[config.mk]
export PLATFORM = asap7
export DESIGN_NAME = f1_reaction_timer
export DESIGN_NICKNAME = d
export VERILOG_FILES = /design/src/rtl/f1_reaction_timer.sv
export SDC_FILE = /design/constraint.sdc
export NUM_CORES = 1
export LEC_CHECK = 0
export ABC_AREA = 1
export BUFFER_PORTS_ARGS = -buffer_cell BUFx2_ASAP7_75t_R
export CORE_ASPECT_RATIO = 1.75
export CORE_UTILIZATION = 25
export CORNER = TC
export DETAILED_ROUTE_END_ITERATION = 8
export PLACE_DENSITY_LB_ADDON = 0.25
export SLEW_MARGIN = 20
export SYNTH_ARGS = -nofsm -noshare
export SYNTH_HDL_FRONTEND = slang
export SYNTH_SLANG_ARGS = --single-unit
[constraint.sdc]
# times in ps, capacitances in fF
create_clock -name clk -period 390 [get_ports clk]
set_input_delay 78 -clock clk [delete_from_list [all_inputs] [get_ports clk]]
set_output_delay 78 -clock clk [all_outputs]
set_load 10 [all_outputs]
[src/rtl/f1_reaction_timer.sv]
// rtl/f1_reaction_timer.sv - F1 start-light reaction timer with false-start and timeout detection
module f1_reaction_timer #(
  parameter int DATA_WIDTH  = 32,
  parameter int COUNT_WIDTH = 16,
  parameter int SYNC_STAGES = 2
) (
  input  logic                   clk,
  input  logic                   rst,
  input  logic [DATA_WIDTH-1:0]  a0,
  input  logic                   button,
  output logic [COUNT_WIDTH-1:0] reaction_time,
  output logic                   valid,
  output logic                   false_start,
  output logic                   timeout,
  output logic                   busy
);

  typedef enum logic [2:0] {
    S_IDLE,
    S_ARMING,
    S_ARMED,
    S_TIMING,
    S_HOLD
  } state_t;

  state_t                 state, state_d;
  logic [SYNC_STAGES-1:0] sync_q;
  logic                   sync_prev;
  logic                   sync_out;
  logic                   press;
  logic [COUNT_WIDTH-1:0] cnt, cnt_d;
  logic [COUNT_WIDTH-1:0] reaction_time_d;
  logic                   valid_d, false_start_d, timeout_d;
  logic [7:0]             lights;
  logic                   full, dark, cnt_sat;
  logic                   unused_a0;

  assign lights    = a0[7:0];
  assign unused_a0 = ^a0[DATA_WIDTH-1:8];
  assign full      = (lights == 8'hFF);
  assign dark      = (lights == 8'h00);
  assign sync_out  = sync_q[SYNC_STAGES-1];
  assign press     = sync_out & ~sync_prev;
  assign cnt_sat   = (cnt == {COUNT_WIDTH{1'b1}});

  // Button enters on bit 0 and emerges at the top after SYNC_STAGES edges.
  always_ff @(posedge clk or negedge rst) begin
    if (!rst) begin
      sync_q    <= '0;
      sync_prev <= 1'b0;
    end else begin
      sync_q    <= {sync_q[SYNC_STAGES-2:0], button};
      sync_prev <= sync_out;
    end
  end

  always_ff @(posedge clk or negedge rst) begin
    if (!rst) begin
      state         <= S_IDLE;
      cnt           <= '0;
      reaction_time <= '0;
      valid         <= 1'b0;
      false_start   <= 1'b0;
      timeout       <= 1'b0;
      busy          <= 1'b0;
    end else begin
      state         <= state_d;
      cnt           <= cnt_d;
      reaction_time <= reaction_time_d;
      valid         <= valid_d;
      false_start   <= false_start_d;
      timeout       <= timeout_d;
      busy          <= (state_d == S_TIMING);
    end
  end

  always_comb begin
    state_d         = state;
    cnt_d           = cnt;
    reaction_time_d = reaction_time;
    valid_d         = 1'b0;
    false_start_d   = false_start;
    timeout_d       = timeout;
    case (state)
      S_IDLE: begin
        if (!dark) begin
          state_d       = S_ARMING;
          false_start_d = 1'b0;
          timeout_d     = 1'b0;
        end
      end
      S_ARMING, S_ARMED: begin
        if (press) begin
          state_d         = S_HOLD;
          false_start_d   = 1'b1;
          reaction_time_d = '0;
          valid_d         = 1'b1;
        end else if (state == S_ARMING) begin
          if (full)
            state_d = S_ARMED;
          else if (dark)
            state_d = S_IDLE;
        end else if (dark) begin
          // Only a full bar going fully dark counts as lights-out.
          state_d = S_TIMING;
          cnt_d   = '0;
        end
      end
      S_TIMING: begin
        if (press) begin
          state_d         = S_HOLD;
          reaction_time_d = cnt;
          valid_d         = 1'b1;
        end else if (cnt_sat) begin
          state_d         = S_HOLD;
          reaction_time_d = {COUNT_WIDTH{1'b1}};
          timeout_d       = 1'b1;
          valid_d         = 1'b1;
        end else begin
          cnt_d = cnt + 1'b1;
        end
      end
      S_HOLD: begin
        // Released button and a dark bar must coincide before re-arming.
        if (!sync_out && dark)
          state_d = S_IDLE;
      end
      default: state_d = S_IDLE;
    endcase
  end

endmodule

Word-level counts from Yosys, hierarchy flattened
Cells that the tools add are included.
{"block": "word_totals", "regBits": 42, "mem_count": 0, "ramBits": 0, "rom_bits": 0, "in_bits": 35, "out_inout_bits": 20, "latchBits": 0}
{"block": "classes", "eq_ne": 16, "bitwise": 2, "n_mul": 0, "n_shift": 0, "div": 0, "n_mux": 30, "magnitude_cmp": 0, "n_reduce_logical": 12, "n_addsub": 1}
{"op": "two-way mux 16 bit", "count": 8}
{"op": "one-hot mux 16 bit (2 select lines)", "count": 2}
{"op": "two-way mux 3 bit", "count": 9}
{"op": "adder 16 x 1 -> 16 bit (second input constant)", "count": 1}
{"op": "equality test 16 bit (second input constant)", "count": 1}
{"op": "!= test 2 bit (second input constant)", "count": 8}
{"op": "one-hot mux 3 bit (4 select lines)", "count": 1}
{"op": "equality test 3 x 2 -> 1 bit (second input constant)", "count": 3}
{"op": "equality test 8 bit (second input constant)", "count": 1}
{"op": "zero test 8 bit", "count": 1}
{"op": "two-way mux 1 bit", "count": 7}
{"op": "one-hot mux 1 bit (2 select lines)", "count": 3}
{"op": "AND reduction 3 bit", "count": 2}
{"op": "AND reduction 6 bit", "count": 1}
{"op": "nonzero test 2 bit", "count": 3}
{"op": "AND reduction 4 bit", "count": 1}
{"op": "equality test 3 x 1 -> 1 bit (second input constant)", "count": 1}
{"op": "equality test 3 bit (second input constant)", "count": 1}
{"op": "zero test 3 bit", "count": 1}
{"op": "!= test 3 bit (second input constant)", "count": 1}
{"op": "OR reduction 2 bit", "count": 1}
{"op": "bitwise AND 1 bit", "count": 1}
{"op": "logical AND 1 bit", "count": 1}
{"op": "zero test 1 bit", "count": 1}
{"op": "inverter 1 bit", "count": 1}

Longest topological paths before layout
Gate-level depths: netlist (run 1).
{"block": "depth", "word_depth": 7, "mapped_depth": 9}

Worst setup path before layout (run 1)
OpenSTA, ideal clock, no wires.
{"block": "synth_timing", "path_type": "flip-flop to flip-flop", "startpoint": "reg cnt[4]", "endpoint": "reg cnt[12]", "n_path_buf": 2, "path_stages_with_launch": 9, "required_time_ps": 366.6, "setup_time_ps": 23.4, "slack_ps": 111.4, "arrival_time_ps": 255.2, "path_cell_list": "DFFASRHQNx1 > NOR2x1 > NAND2x1 > NOR2x2 > NAND3x2 > NAND2x1 > BUFx6f > BUFx12f > OAI21x1"}
{"block": "synth_between", "elab_chain_len": 4}
{"element": "from (decl)", "line": "31", "rtl": "logic [COUNT_WIDTH-1:0] cnt, cnt_d;"}
{"element": "from (signal assigned)", "line": "68", "rtl": "cnt <= cnt_d;"}
{"element": "adder 16 x 1 -> 16 bit", "line": "120", "rtl": "cnt_d = cnt + 1'b1;"}
{"element": "two-way mux 16 bit", "line": "114", "rtl": "end else if (cnt_sat) begin"}
{"element": "two-way mux 16 bit", "line": "110", "rtl": "if (press) begin"}
{"element": "one-hot mux 16 bit (2 select lines)", "line": "84", "rtl": "case (state)"}
Parallel ways exist; a longest one is shown, timed or not. The select of a mux whose other input is x is not followed.
A chain may end at the register's enable or synchronous reset.

Final worst setup path (run 1)
{"block": "layout_timing", "startpoint": "reg cnt[0]", "endpoint": "reg reaction_time[4]"}
{"block": "layout_between", "elab_chain_len": 3}
{"element": "equality test 16 bit", "line": "44", "rtl": "assign cnt_sat = (cnt == {COUNT_WIDTH{1'b1}});"}
{"element": "!= test 3 bit (no source line)"}
{"element": "AND reduction 3 bit (no source line)"}
{"element": "to (signal assigned)", "line": "69", "rtl": "reaction_time <= reaction_time_d;"}
{"element": "to (decl)", "line": "11", "rtl": "output logic [COUNT_WIDTH-1:0] reaction_time,"}
No other way between the ends.

==> flow_results.xml, run 1 <==
<?xml version="1.0" encoding="UTF-8"?>
<metrics>
  <group name="run_status">
    <metric name="status" unit="">finished, final reports clean</metric>
  </group>
  <group name="critical_path">
    <metric name="critPathRequiredTime" unit="ps">441</metric>
    <metric name="criticalPathCategory" unit="">register to register</metric>
    <metric name="critPathLaunchType" unit="">register</metric>
    <metric name="critical_path_arrival" unit="ps">370</metric>
    <metric name="critPathMaxStageDelay" unit="ps">88</metric>
    <metric name="crit_chain" unit="">NOR2x2 -&gt; NAND2x2 -&gt; NOR2x2 -&gt; NAND3x2 -&gt; NAND2x2 -&gt; BUFx6f -&gt; NAND2x1 -&gt; OAI21x1</metric>
    <metric name="critical_path.max_fanout" unit="">34</metric>
    <metric name="cp_slowest_cell" unit="">DFFASRHQNx1</metric>
    <metric name="worstSetupEndpointType" unit="">register</metric>
  </group>
  <group name="floorplanning">
    <metric name="fp.dieW" unit="um">11.4</metric>
    <metric name="placeableCoreArea" unit="sq um">151</metric>
    <metric name="start_util" unit="%">25.5</metric>
    <metric name="design.die.area" unit="sq um">210</metric>
    <metric name="die-height" unit="um">18.4</metric>
    <metric name="fp-row-count" unit="">60</metric>
    <metric name="floorplan.io_pins" unit="">55</metric>
  </group>
  <group name="clocking">
    <metric name="cts.reportedPaths.clkPinSlew" unit="ps">22</metric>
    <metric name="worstSkewPairLatency" unit="ps">57</metric>
    <metric name="clock_sinks" unit="">42</metric>
    <metric name="ctsResizeCount" unit="">0</metric>
    <metric name="post-cts-setup-buffers" unit="">0</metric>
    <metric name="cts_root_buffer" unit="">BUFx4</metric>
    <metric name="post_cts_hold_buffer_count" unit="">0</metric>
    <metric name="maximum_count_of_clock_buffers_along_a_single_path" unit="">2</metric>
    <metric name="number_of_buffers_created_by_cts" unit="">5</metric>
    <metric name="cts_htree_levels" unit="">2</metric>
    <metric name="tritoncts" unit="">built</metric>
  </group>
  <group name="synthesis">
    <metric name="asyncSetResetFlopFracSynth" unit="%">100</metric>
    <metric name="avgSynthCellArea" unit="sq um">0.132</metric>
    <metric name="post_synth_top_flop" unit="">DFFASRHQNx1</metric>
    <metric name="synth.yosys.seq_area_share" unit="%">41.3</metric>
    <metric name="post-synth-top-area-fraction" unit="%">41.3</metric>
    <metric name="synth_area" unit="sq um">38.5</metric>
    <metric name="synthesis.instances" unit="">292</metric>
    <metric name="synth_area_leader" unit="">DFFASRHQNx1</metric>
    <metric name="synth_area_leaders" unit="">DFFASRHQNx1 (41%), NAND2x1 (13%), OAI21x1 (10%), NOR2x1 (5.5%), INVx1 (5.3%)</metric>
    <metric name="synth-seq-cells" unit="">42</metric>
    <metric name="yosys_warnings" unit="">1</metric>
    <metric name="synth_cell_type_count" unit="">27</metric>
  </group>
  <group name="routing">
    <metric name="route.final.wire_length" unit="um">666</metric>
    <metric name="detail_route.wl_per_cell" unit="um">1.37</metric>
    <metric name="detail_route.vias_per_cell" unit="">5.07</metric>
    <metric name="route.vias.total" unit="">2461</metric>
    <metric name="first_pass_iters" unit="">2</metric>
    <metric name="ant_nets" unit="">0</metric>
    <metric name="first_iter_violations" unit="">85</metric>
    <metric name="drt_drc_violations_left" unit="">0</metric>
  </group>
  <group name="timing">
    <metric name="min_clock_period_post_route" unit="ps">319</metric>
    <metric name="finalHoldWorstSlack" unit="ps">21.0</metric>
    <metric name="timing.final.max_slew_violations" unit="">0</metric>
    <metric name="hold_viol" unit="">0</metric>
    <metric name="fin_crit_sh" unit="%">81.9</metric>
    <metric name="max_slew_margin" unit="%">40.3</metric>
    <metric name="clock-skew-final" unit="ps">4.56</metric>
    <metric name="setup_viol" unit="">0</metric>
    <metric name="tightest_slew" unit="ps">191</metric>
    <metric name="timing.fmax" unit="GHz">3.13</metric>
    <metric name="fin_tns_setup" unit="ps">0</metric>
    <metric name="grt_setup_unrepaired" unit="">no</metric>
  </group>
  <group name="global_route">
    <metric name="groute.usage.overall" unit="%">4.22</metric>
    <metric name="grt-ovfl-total" unit="">0</metric>
    <metric name="first_pass_grt_wire_length" unit="mm">1.14</metric>
    <metric name="first_global_vias" unit="">2457</metric>
    <metric name="grt_max_degree" unit="">43</metric>
  </group>
  <group name="placement">
    <metric name="gp_routability_congestion" unit="">0.528</metric>
    <metric name="port_buffers" unit="">30</metric>
    <metric name="dpl.hpwl" unit="um">509</metric>
  </group>
  <group name="layout">
    <metric name="mostFrequentLayoutCells" unit="">NAND2x1 (58), INVx1 (47), DFFASRHQNx1 (42), TIEHIx1 (42), OAI21x1 (33)</metric>
    <metric name="postLayoutCoreUtil" unit="%">30.4</metric>
    <metric name="synthToLayoutAreaGrowth" unit="%">19.4</metric>
    <metric name="final_common_cell" unit="">NAND2x1</metric>
    <metric name="drive_above_1_share" unit="%">21.1</metric>
    <metric name="final_net_count" unit="">399</metric>
    <metric name="antenna-diode-count" unit="">0</metric>
    <metric name="final.fill_count" unit="">784</metric>
  </group>
  <group name="min_path">
    <metric name="min_path_type" unit="">input pin to register</metric>
  </group>
  <group name="flow_run">
    <metric name="timing.max_cap.violations" unit="">0</metric>
  </group>
  <group name="power">
    <metric name="worst_vdd_rail_ir_drop" unit="uV">2400</metric>
    <metric name="leakage" unit="nW">31.6</metric>
    <metric name="power.density" unit="mW/mm^2">11300</metric>
  </group>
</metrics>
-- worst max-delay path: cells and delay by family (launching register included) --
kind            cells  cell delay [ps]
flops               1               88
compound gates      1               14
simple gates        6              161
buf+inv             1               32
-- logic make-up (layout without fill, tap and decap cells) --
| family | count (synthesis) | in the layout | synth area share, % |
|---|---|---|---|
| simple gates | 109 | 109 | 26.6 |
| other cells | 1 | 42 | 0.114 |
| xor+xnor | 4 | 4 | 1.67 |
| compound gates | 77 | 77 | 21.5 |
| flops | 42 | 42 | 41.3 |
| buf+inv | 59 | 91 | 8.82 |
-- synthesized netlist by cell type, types with 2 or more instances --
cell type	count
AND3x1	3
BUFx3	2
XOR2x2	3
OA21x2	16
AND2x2	7
NOR2x1	24
AO21x1	18
OR4x1	2
OR3x1	5
DFFASRHQNx1	42
BUFx2	4
NAND2x2	2
AND4x1	2
NAND3x1	2
NAND2x1	58
NOR2x2	3
BUFx6f	3
OAI21x1	33
AOI21x1	9
INVx1	47
-- path summary, 6_finish.rpt --
path / startpoint / end / slack, ps / cells past startpoint
max: cnt[0]$_DFFE_PN0P_ / reaction_time[4]$_DFFE_PN0P_ / 71 / 8
min: button / sync_q[0]$_DFF_PN0_ / 21 / 1
max reg2reg: cnt[0]$_DFFE_PN0P_ / reaction_time[4]$_DFFE_PN0P_ / 71 / 8
min reg2reg: sync_q[0]$_DFF_PN0_ / sync_q[1]$_DFF_PN0_ / 47 / 1
max in group asynchronous: rst / cnt[15]$_DFFE_PN0P_ / 298 / 1
min in group asynchronous: rst / reaction_time[6]$_DFFE_PN0P_ / 54 / 1
-- layout make-up --
class,count,area (sq um),area share (%)
clock inverters,1,0.0729,0.158
well taps,120,3.50,7.61
flip-flops and latches,42,15.9,34.6
repair buffers,35,2.74,5.96
inverters,48,2.11,4.60
clock buffers,7,0.656,1.43
tie cells,42,1.84,3.99
multi-input cells,190,19.2,41.6
-- state kept, by name, indices dropped and copies added (netlist names) --
register       cells
cnt               16
timeout            1
valid              1
sync_prev          1
state              3
sync_q             2
false_start        1
reaction_time     16
busy               1
-- where the power goes --
| part | internal (mW) | switching [mW] |
|---|---|---|
| Clock | 0.0294 | 0.0420 |
| Sequential | 0.141 | 0.0321 |
| Combinational | 0.0847 | 0.193 |
| Total | 0.255 | 0.267 |
-- per-layer routing --
metal  routed length, um  share of wire [%]  vias to the layer above  GRT usage (%)
M7                     0                  0                        -              0
M2                   228                 34                     1373           8.06
M5                    23                3.5                        0           1.64
M4                    32                4.8                       17          0.986
M1                     -                  -                     1013              -
M3                   381                 57                       58           9.62
M6                     0                  0                        0              0
-- per-stage QoR --
| step | setup WS, ps | total power, mW | instances | cell area, sq um |
|---|---|---|---|---|
| after floorplan | 111 | 0.418 | 333 | 40.3 |
| after global placement | 76.0 | 0.456 | 477 | 45.3 |
| after detailed placement | 74.2 | 0.458 | 477 | 45.3 |
| after global routing | 51.7 | 0.545 | 485 | 46.0 |
| after CTS | 73.2 | 0.530 | 485 | 46.0 |
| final | 70.7 | 0.522 | 485 | 46.0 |
Note: power is estimated with default switching activity, not from simulation.
==> run 2: changes to the inputs <==
Clock period 390 ps to 300 ps, I/O delays scaled along.
==> flow_results.xml, run 2 (synthesis results as in run 1) <==
<?xml version="1.0" encoding="UTF-8"?>
<metrics>
  <group name="clocking">
    <metric name="clock_sinks" unit="">42</metric>
    <metric name="cts_htree_levels" unit="">2</metric>
    <metric name="number_of_buffers_created_by_cts" unit="">5</metric>
    <metric name="cts_root_buffer" unit="">BUFx4</metric>
    <metric name="maximum_count_of_clock_buffers_along_a_single_path" unit="">2</metric>
    <metric name="cts.reportedPaths.clkPinSlew" unit="ps">23</metric>
    <metric name="ctsResizeCount" unit="">0</metric>
    <metric name="tritoncts" unit="">built</metric>
    <metric name="worstSkewPairLatency" unit="ps">57</metric>
  </group>
  <group name="critical_path">
    <metric name="critical_path.n_buffers_inverters" unit="">1</metric>
    <metric name="crit_path_frequent_cell" unit="">NOR2x1</metric>
    <metric name="criticalPathCategory" unit="">register to register</metric>
    <metric name="worstSetupEndpointType" unit="">register</metric>
    <metric name="critical_path.top_delay_family" unit="">simple AND/OR/NAND/NOR gates</metric>
    <metric name="critical_path_arrival" unit="ps">325</metric>
    <metric name="critPathRequiredTime" unit="ps">341</metric>
    <metric name="critPathLaunchType" unit="">register</metric>
    <metric name="critPathMaxStageDelay" unit="ps">72</metric>
    <metric name="crit_chain" unit="">NOR2x1 -&gt; NAND2x2 -&gt; NOR2x2 -&gt; NAND3x2 -&gt; NAND2x1 -&gt; BUFx6f -&gt; NOR2x1 -&gt; AOI21x1</metric>
    <metric name="critical_path.max_fanout" unit="">29</metric>
    <metric name="cp_slowest_cell" unit="">DFFASRHQNx1</metric>
  </group>
  <group name="routing">
    <metric name="first_pass_iters" unit="">3</metric>
    <metric name="ant_nets" unit="">0</metric>
    <metric name="detail_route.vias_per_cell" unit="">4.99</metric>
    <metric name="drt_drc_violations_left" unit="">0</metric>
    <metric name="detail_route.wl_per_cell" unit="um">1.34</metric>
    <metric name="first_iter_violations" unit="">17</metric>
    <metric name="route.final.wire_length" unit="um">660</metric>
    <metric name="route.vias.total" unit="">2461</metric>
  </group>
  <group name="layout">
    <metric name="largest_registers" unit="">cnt x16, reaction_time x16, state x3</metric>
    <metric name="postLayoutCellArea" unit="sq um">46.9</metric>
    <metric name="mostFrequentLayoutCells" unit="">NAND2x1 (58), INVx1 (47), DFFASRHQNx1 (42), TIEHIx1 (42), OAI21x1 (33)</metric>
    <metric name="postLayoutCoreUtil" unit="%">31.0</metric>
    <metric name="final_net_count" unit="">407</metric>
    <metric name="fin_cells" unit="">493</metric>
    <metric name="final_common_cell" unit="">NAND2x1</metric>
    <metric name="synthToLayoutAreaGrowth" unit="%">21.8</metric>
    <metric name="drive_above_1_share" unit="%">22.8</metric>
    <metric name="final.fill_count" unit="">752</metric>
    <metric name="seqCellArea" unit="sq um">15.9</metric>
    <metric name="multi_input_comb_area" unit="sq um">19.2</metric>
    <metric name="antenna-diode-count" unit="">0</metric>
  </group>
  <group name="placement">
    <metric name="gp_routability_congestion" unit="">0.518</metric>
    <metric name="dpl.hpwl" unit="um">506</metric>
    <metric name="placedCellCount" unit="">484</metric>
    <metric name="post_dp_cell_area" unit="sq um">45.9</metric>
    <metric name="placement_stage_worst_setup_slack" unit="ps">12.0</metric>
    <metric name="port_buffers" unit="">30</metric>
  </group>
  <group name="floorplanning">
    <metric name="fp.dieW" unit="um">11.4</metric>
    <metric name="floorplan.io_pins" unit="">55</metric>
    <metric name="design.die.area" unit="sq um">210</metric>
    <metric name="start_util" unit="%">25.5</metric>
    <metric name="die-height" unit="um">18.4</metric>
    <metric name="fp-row-count" unit="">60</metric>
    <metric name="placeableCoreArea" unit="sq um">151</metric>
  </group>
  <group name="timing">
    <metric name="tightest_slew" unit="ps">194</metric>
    <metric name="timing.fmax" unit="GHz">3.53</metric>
    <metric name="clock-skew-final" unit="ps">3.63</metric>
    <metric name="setup_viol" unit="">0</metric>
    <metric name="max_slew_margin" unit="%">39.5</metric>
    <metric name="hold_viol" unit="">0</metric>
    <metric name="fin_tns_setup" unit="ps">0</metric>
    <metric name="finalHoldWorstSlack" unit="ps">18.9</metric>
    <metric name="timing.final.max_slew_violations" unit="">0</metric>
    <metric name="grt_setup_unrepaired" unit="">no</metric>
    <metric name="post-route-worst-setup-slack" unit="ps">16.6</metric>
    <metric name="min_clock_period_post_route" unit="ps">283</metric>
    <metric name="fin_crit_sh" unit="%">94.5</metric>
  </group>
  <group name="run_status">
    <metric name="status" unit="">finished, final reports clean</metric>
  </group>
  <group name="global_route">
    <metric name="first_global_vias" unit="">2426</metric>
    <metric name="first_pass_grt_wire_length" unit="mm">1.12</metric>
    <metric name="grt_max_degree" unit="">43</metric>
    <metric name="groute.usage.overall" unit="%">4.17</metric>
    <metric name="grt-ovfl-total" unit="">0</metric>
  </group>
  <group name="min_path">
    <metric name="min_path_type" unit="">input pin to register</metric>
  </group>
  <group name="power">
    <metric name="total_chip_power" unit="uW">709</metric>
    <metric name="worst_vdd_rail_ir_drop" unit="uV">4010</metric>
    <metric name="power.density" unit="mW/mm^2">15100</metric>
    <metric name="leakage" unit="nW">33.2</metric>
  </group>
  <group name="flow_run">
    <metric name="timing.max_cap.violations" unit="">0</metric>
  </group>
</metrics>
-- run 2: path summary, 6_finish.rpt --
kind,start,endpoint,slack [ps],cells past startpoint
setup reg to reg,cnt[3]$_DFFE_PN0P_,cnt[0]$_DFFE_PN0P_,17,8
hold / removal,button,sync_q[0]$_DFF_PN0_,19,2
max in group asynchronous,rst,false_start$_DFFE_PN0P_,225,1
setup / recovery,cnt[3]$_DFFE_PN0P_,cnt[0]$_DFFE_PN0P_,17,8
hold reg to reg,sync_q[0]$_DFF_PN0_,sync_q[1]$_DFF_PN0_,47,1
min in group asynchronous,rst,reaction_time[5]$_DFFE_PN0P_,34,1
-- run 2: layout make-up --
cell class	instances	share of cell area [%]
repair buffers	43	7.30
flip-flops and latches	42	33.9
inverters	48	4.51
multi-input cells	190	40.8
clock buffers	8	2.05
tie cells	42	3.92
well taps	120	7.46
-- run 2: repair_timing --
item	CTS	global route
endpoints found under the hold margin	1	0
hold buffers	1	0
setup buffers	0	0
endpoints found under the setup margin	0	0
-- run 2: metal layers --
metal | routed length (um) | part of all wire [%] | GRT usage (%)
M2 | 231 | 35 | 7.61
M3 | 378 | 57 | 9.70
M4 | 25 | 3.8 | 0.946
M5 | 24 | 3.6 | 1.75
M6 | 0 | 0 | 0
M7 | 0 | 0 | 0
-- run 2: power breakdown --
group / internal, mW / total [mW] / switching (mW)
Sequential: 0.183 / 0.218 / 0.0351
Clock: 0.0585 / 0.113 / 0.0541
Combinational: 0.119 / 0.378 / 0.260
Total: 0.360 / 0.709 / 0.349
-- run 2: worst register-to-register path: stages (launching register included) --
cell         delay, ps
DFFASRHQNx1         72
NOR2x1              27
NAND2x2             21
NOR2x2              32
NAND3x2             22
NAND2x1             17
BUFx6f              39
NOR2x1              25
AOI21x1             15
==> run 3: changes to the inputs <==
Settings changed: REMOVE_ABC_BUFFERS set to 1.
==> flow_results.xml, run 3 (synthesis results as in run 1) <==
<?xml version="1.0" encoding="UTF-8"?>
<metrics>
  <group name="run_status">
    <metric name="status" unit="">finished, final reports clean</metric>
  </group>
  <group name="floorplanning">
    <metric name="design.die.area" unit="sq um">210</metric>
    <metric name="die-height" unit="um">18.4</metric>
    <metric name="placeableCoreArea" unit="sq um">151</metric>
    <metric name="fp.dieW" unit="um">11.4</metric>
    <metric name="fp-row-count" unit="">60</metric>
    <metric name="floorplan.io_pins" unit="">55</metric>
    <metric name="start_util" unit="%">25.5</metric>
  </group>
  <group name="timing">
    <metric name="tightest_slew" unit="ps">201</metric>
    <metric name="post-route-worst-setup-slack" unit="ps">15.2</metric>
    <metric name="hold_viol" unit="">0</metric>
    <metric name="timing.fmax" unit="GHz">3.51</metric>
    <metric name="setup_viol" unit="">0</metric>
    <metric name="timing.final.max_slew_violations" unit="">0</metric>
    <metric name="max_slew_margin" unit="%">37.1</metric>
    <metric name="finalHoldWorstSlack" unit="ps">18.0</metric>
    <metric name="clock-skew-final" unit="ps">3.32</metric>
    <metric name="min_clock_period_post_route" unit="ps">285</metric>
    <metric name="grt_setup_unrepaired" unit="">no</metric>
    <metric name="fin_crit_sh" unit="%">94.9</metric>
  </group>
  <group name="placement">
    <metric name="post_dp_cell_area" unit="sq um">46.1</metric>
    <metric name="gp_routability_congestion" unit="">0.532</metric>
    <metric name="dpl.hpwl" unit="um">510</metric>
    <metric name="port_buffers" unit="">30</metric>
    <metric name="placement_stage_worst_setup_slack" unit="ps">12.0</metric>
  </group>
  <group name="critical_path">
    <metric name="critical_path.max_fanout" unit="">13</metric>
    <metric name="critical_path_arrival" unit="ps">324</metric>
    <metric name="worstSetupEndpointType" unit="">register</metric>
    <metric name="criticalPathCategory" unit="">register to register</metric>
    <metric name="critPathRequiredTime" unit="ps">340</metric>
    <metric name="crit_chain" unit="">NOR2x1 -&gt; NAND2x1 -&gt; NOR2x2 -&gt; NAND3x2 -&gt; NAND2x1 -&gt; BUFx4f -&gt; NOR2x1 -&gt; AOI21x1</metric>
    <metric name="cp_slowest_cell" unit="">DFFASRHQNx1</metric>
    <metric name="reg2regPathDepth" unit="">8</metric>
    <metric name="critPathLaunchType" unit="">register</metric>
    <metric name="crit-reg2reg-capture" unit="">cnt[0]$_DFFE_PN0P_</metric>
    <metric name="worst_r2r_startpoint" unit="">cnt[5]$_DFFE_PN0P_</metric>
    <metric name="critPathMaxStageDelay" unit="ps">76</metric>
    <metric name="r2r_slack" unit="ps">15</metric>
  </group>
  <group name="power">
    <metric name="power.share.combinational" unit="%">53.5</metric>
    <metric name="p_clk_share" unit="%">16.0</metric>
    <metric name="leakage" unit="nW">33.8</metric>
    <metric name="worst_vdd_rail_ir_drop" unit="uV">3770</metric>
    <metric name="total_chip_power" unit="uW">713</metric>
    <metric name="share_seq_of_total_power" unit="%">30.6</metric>
    <metric name="internal_power" unit="uW">362</metric>
    <metric name="switchingPower" unit="uW">351</metric>
    <metric name="power.density" unit="mW/mm^2">15100</metric>
    <metric name="power.share.switching" unit="%">49.2</metric>
  </group>
  <group name="global_route">
    <metric name="first_global_vias" unit="">2490</metric>
    <metric name="first_pass_grt_wire_length" unit="mm">1.17</metric>
    <metric name="groute.usage.overall" unit="%">4.39</metric>
    <metric name="grt-ovfl-total" unit="">0</metric>
    <metric name="grt_max_degree" unit="">43</metric>
  </group>
  <group name="clocking">
    <metric name="number_of_buffers_created_by_cts" unit="">5</metric>
    <metric name="clock_sinks" unit="">42</metric>
    <metric name="maximum_count_of_clock_buffers_along_a_single_path" unit="">2</metric>
    <metric name="tritoncts" unit="">built</metric>
    <metric name="worstSkewPairLatency" unit="ps">57</metric>
    <metric name="cts_root_buffer" unit="">BUFx4</metric>
    <metric name="post-cts-setup-buffers" unit="">0</metric>
    <metric name="cts.reportedPaths.clkPinSlew" unit="ps">25</metric>
    <metric name="cts_htree_levels" unit="">2</metric>
  </group>
  <group name="layout">
    <metric name="antenna-diode-count" unit="">0</metric>
    <metric name="final_net_count" unit="">409</metric>
    <metric name="final.fill_count" unit="">783</metric>
    <metric name="multi_input_comb_area" unit="sq um">19.2</metric>
    <metric name="postLayoutCellArea" unit="sq um">47.2</metric>
    <metric name="drive_above_1_share" unit="%">23.2</metric>
    <metric name="final_common_cell" unit="">NAND2x1</metric>
    <metric name="mostFrequentLayoutCells" unit="">NAND2x1 (58), INVx1 (47), DFFASRHQNx1 (42), TIEHIx1 (42), OAI21x1 (33)</metric>
    <metric name="postLayoutCoreUtil" unit="%">31.2</metric>
    <metric name="synthToLayoutAreaGrowth" unit="%">22.5</metric>
    <metric name="seqCellArea" unit="sq um">15.9</metric>
    <metric name="largest_registers" unit="">cnt x16, reaction_time x16, state x3</metric>
  </group>
  <group name="routing">
    <metric name="first_iter_violations" unit="">33</metric>
    <metric name="detail_route.wl_per_cell" unit="um">1.38</metric>
    <metric name="first_pass_iters" unit="">4</metric>
    <metric name="route.final.wire_length" unit="um">681</metric>
    <metric name="ant_nets" unit="">0</metric>
    <metric name="detail_route.vias_per_cell" unit="">5.07</metric>
    <metric name="route.vias.total" unit="">2508</metric>
    <metric name="drt_drc_violations_left" unit="">0</metric>
  </group>
  <group name="min_path">
    <metric name="hold_depth" unit="">2</metric>
    <metric name="whs_endpoint" unit="">sync_q[0]$_DFF_PN0_</metric>
    <metric name="min_path_type" unit="">input pin to register</metric>
    <metric name="worstHoldStart" unit="">button</metric>
  </group>
  <group name="flow_run">
    <metric name="timing.max_cap.violations" unit="">0</metric>
  </group>
</metrics>
-- run 3: cell count changes in the layout (fill, tap and decap cells not counted), sizes merged --
cell	change
BUF	+2
-- run 3: per-layer routing --
layer / vias to the layer above / wire [um] / global-route usage (%)
M7: - / 0 / 0
M3: 74 / 378 / 9.61
M1: 1033 / - / -
M6: 0 / 0 / 0
M4: 19 / 38 / 1.10
M5: 0 / 26 / 1.89
M2: 1382 / 237 / 8.64
-- run 3: area by class of cell --
class                      count  area share, %
multi-input combinational    190           40.6
sequential                    42           33.7
timing repair buffer          45           7.82
tap                          120           7.42
inverter                      48           4.48
tie                           42           3.89
clock buffer                   8           2.04
-- run 3: repair_timing --
item / CTS / global route
setup endpoints to repair: 0 / 1
gates resized for setup: 0 / 1
hold buffers: 1 / 0
hold endpoints to repair: 1 / 0
-- run 3: per-stage QoR --
| stage | instances | TNS (ps) |
|---|---|---|
| after detailed placement | 486 | 0 |
| after CTS | 495 | 0 |
| after global placement | 486 | 0 |
| after floorplan | 322 | -2809 |
| final | 495 | 0 |
| after global routing | 495 | 0 |
-- run 3: power groups by stage --
stage	clock network [mW]	logic, mW	registers (mW)
5_1_grt	0.122	0.401	0.222
3_3_place_gp	0	0.384	0.223
2_1_floorplan	0	0.297	0.224
4_1_cts	0.118	0.386	0.219
6_report	0.114	0.382	0.218
3_5_place_dp	0	0.385	0.224
-- run 3: critical path: cells and delay by family, from the launching register on --
kind                   cells  cell delay, ps
and+or+nand+nor            6             134
DFF                        1              76
buffers and inverters      1              34
AOI/OAI and AO/OA          1              14
-- run 3: worst max path at each step --
stage / from / slack (ps) / cells after the start / to
floorplan: state[1]$_DFF_PN0_ / -131 / 7 / cnt[0]$_DFFE_PN0P_
global placement: cnt[5]$_DFFE_PN0P_ / 14 / 8 / cnt[0]$_DFFE_PN0P_
detailed placement: cnt[5]$_DFFE_PN0P_ / 12 / 8 / cnt[0]$_DFFE_PN0P_
CTS: cnt[5]$_DFFE_PN0P_ / 11 / 8 / cnt[0]$_DFFE_PN0P_
global route: cnt[5]$_DFFE_PN0P_ / 4 / 8 / cnt[0]$_DFFE_PN0P_
finish: cnt[5]$_DFFE_PN0P_ / 15 / 8 / cnt[0]$_DFFE_PN0P_
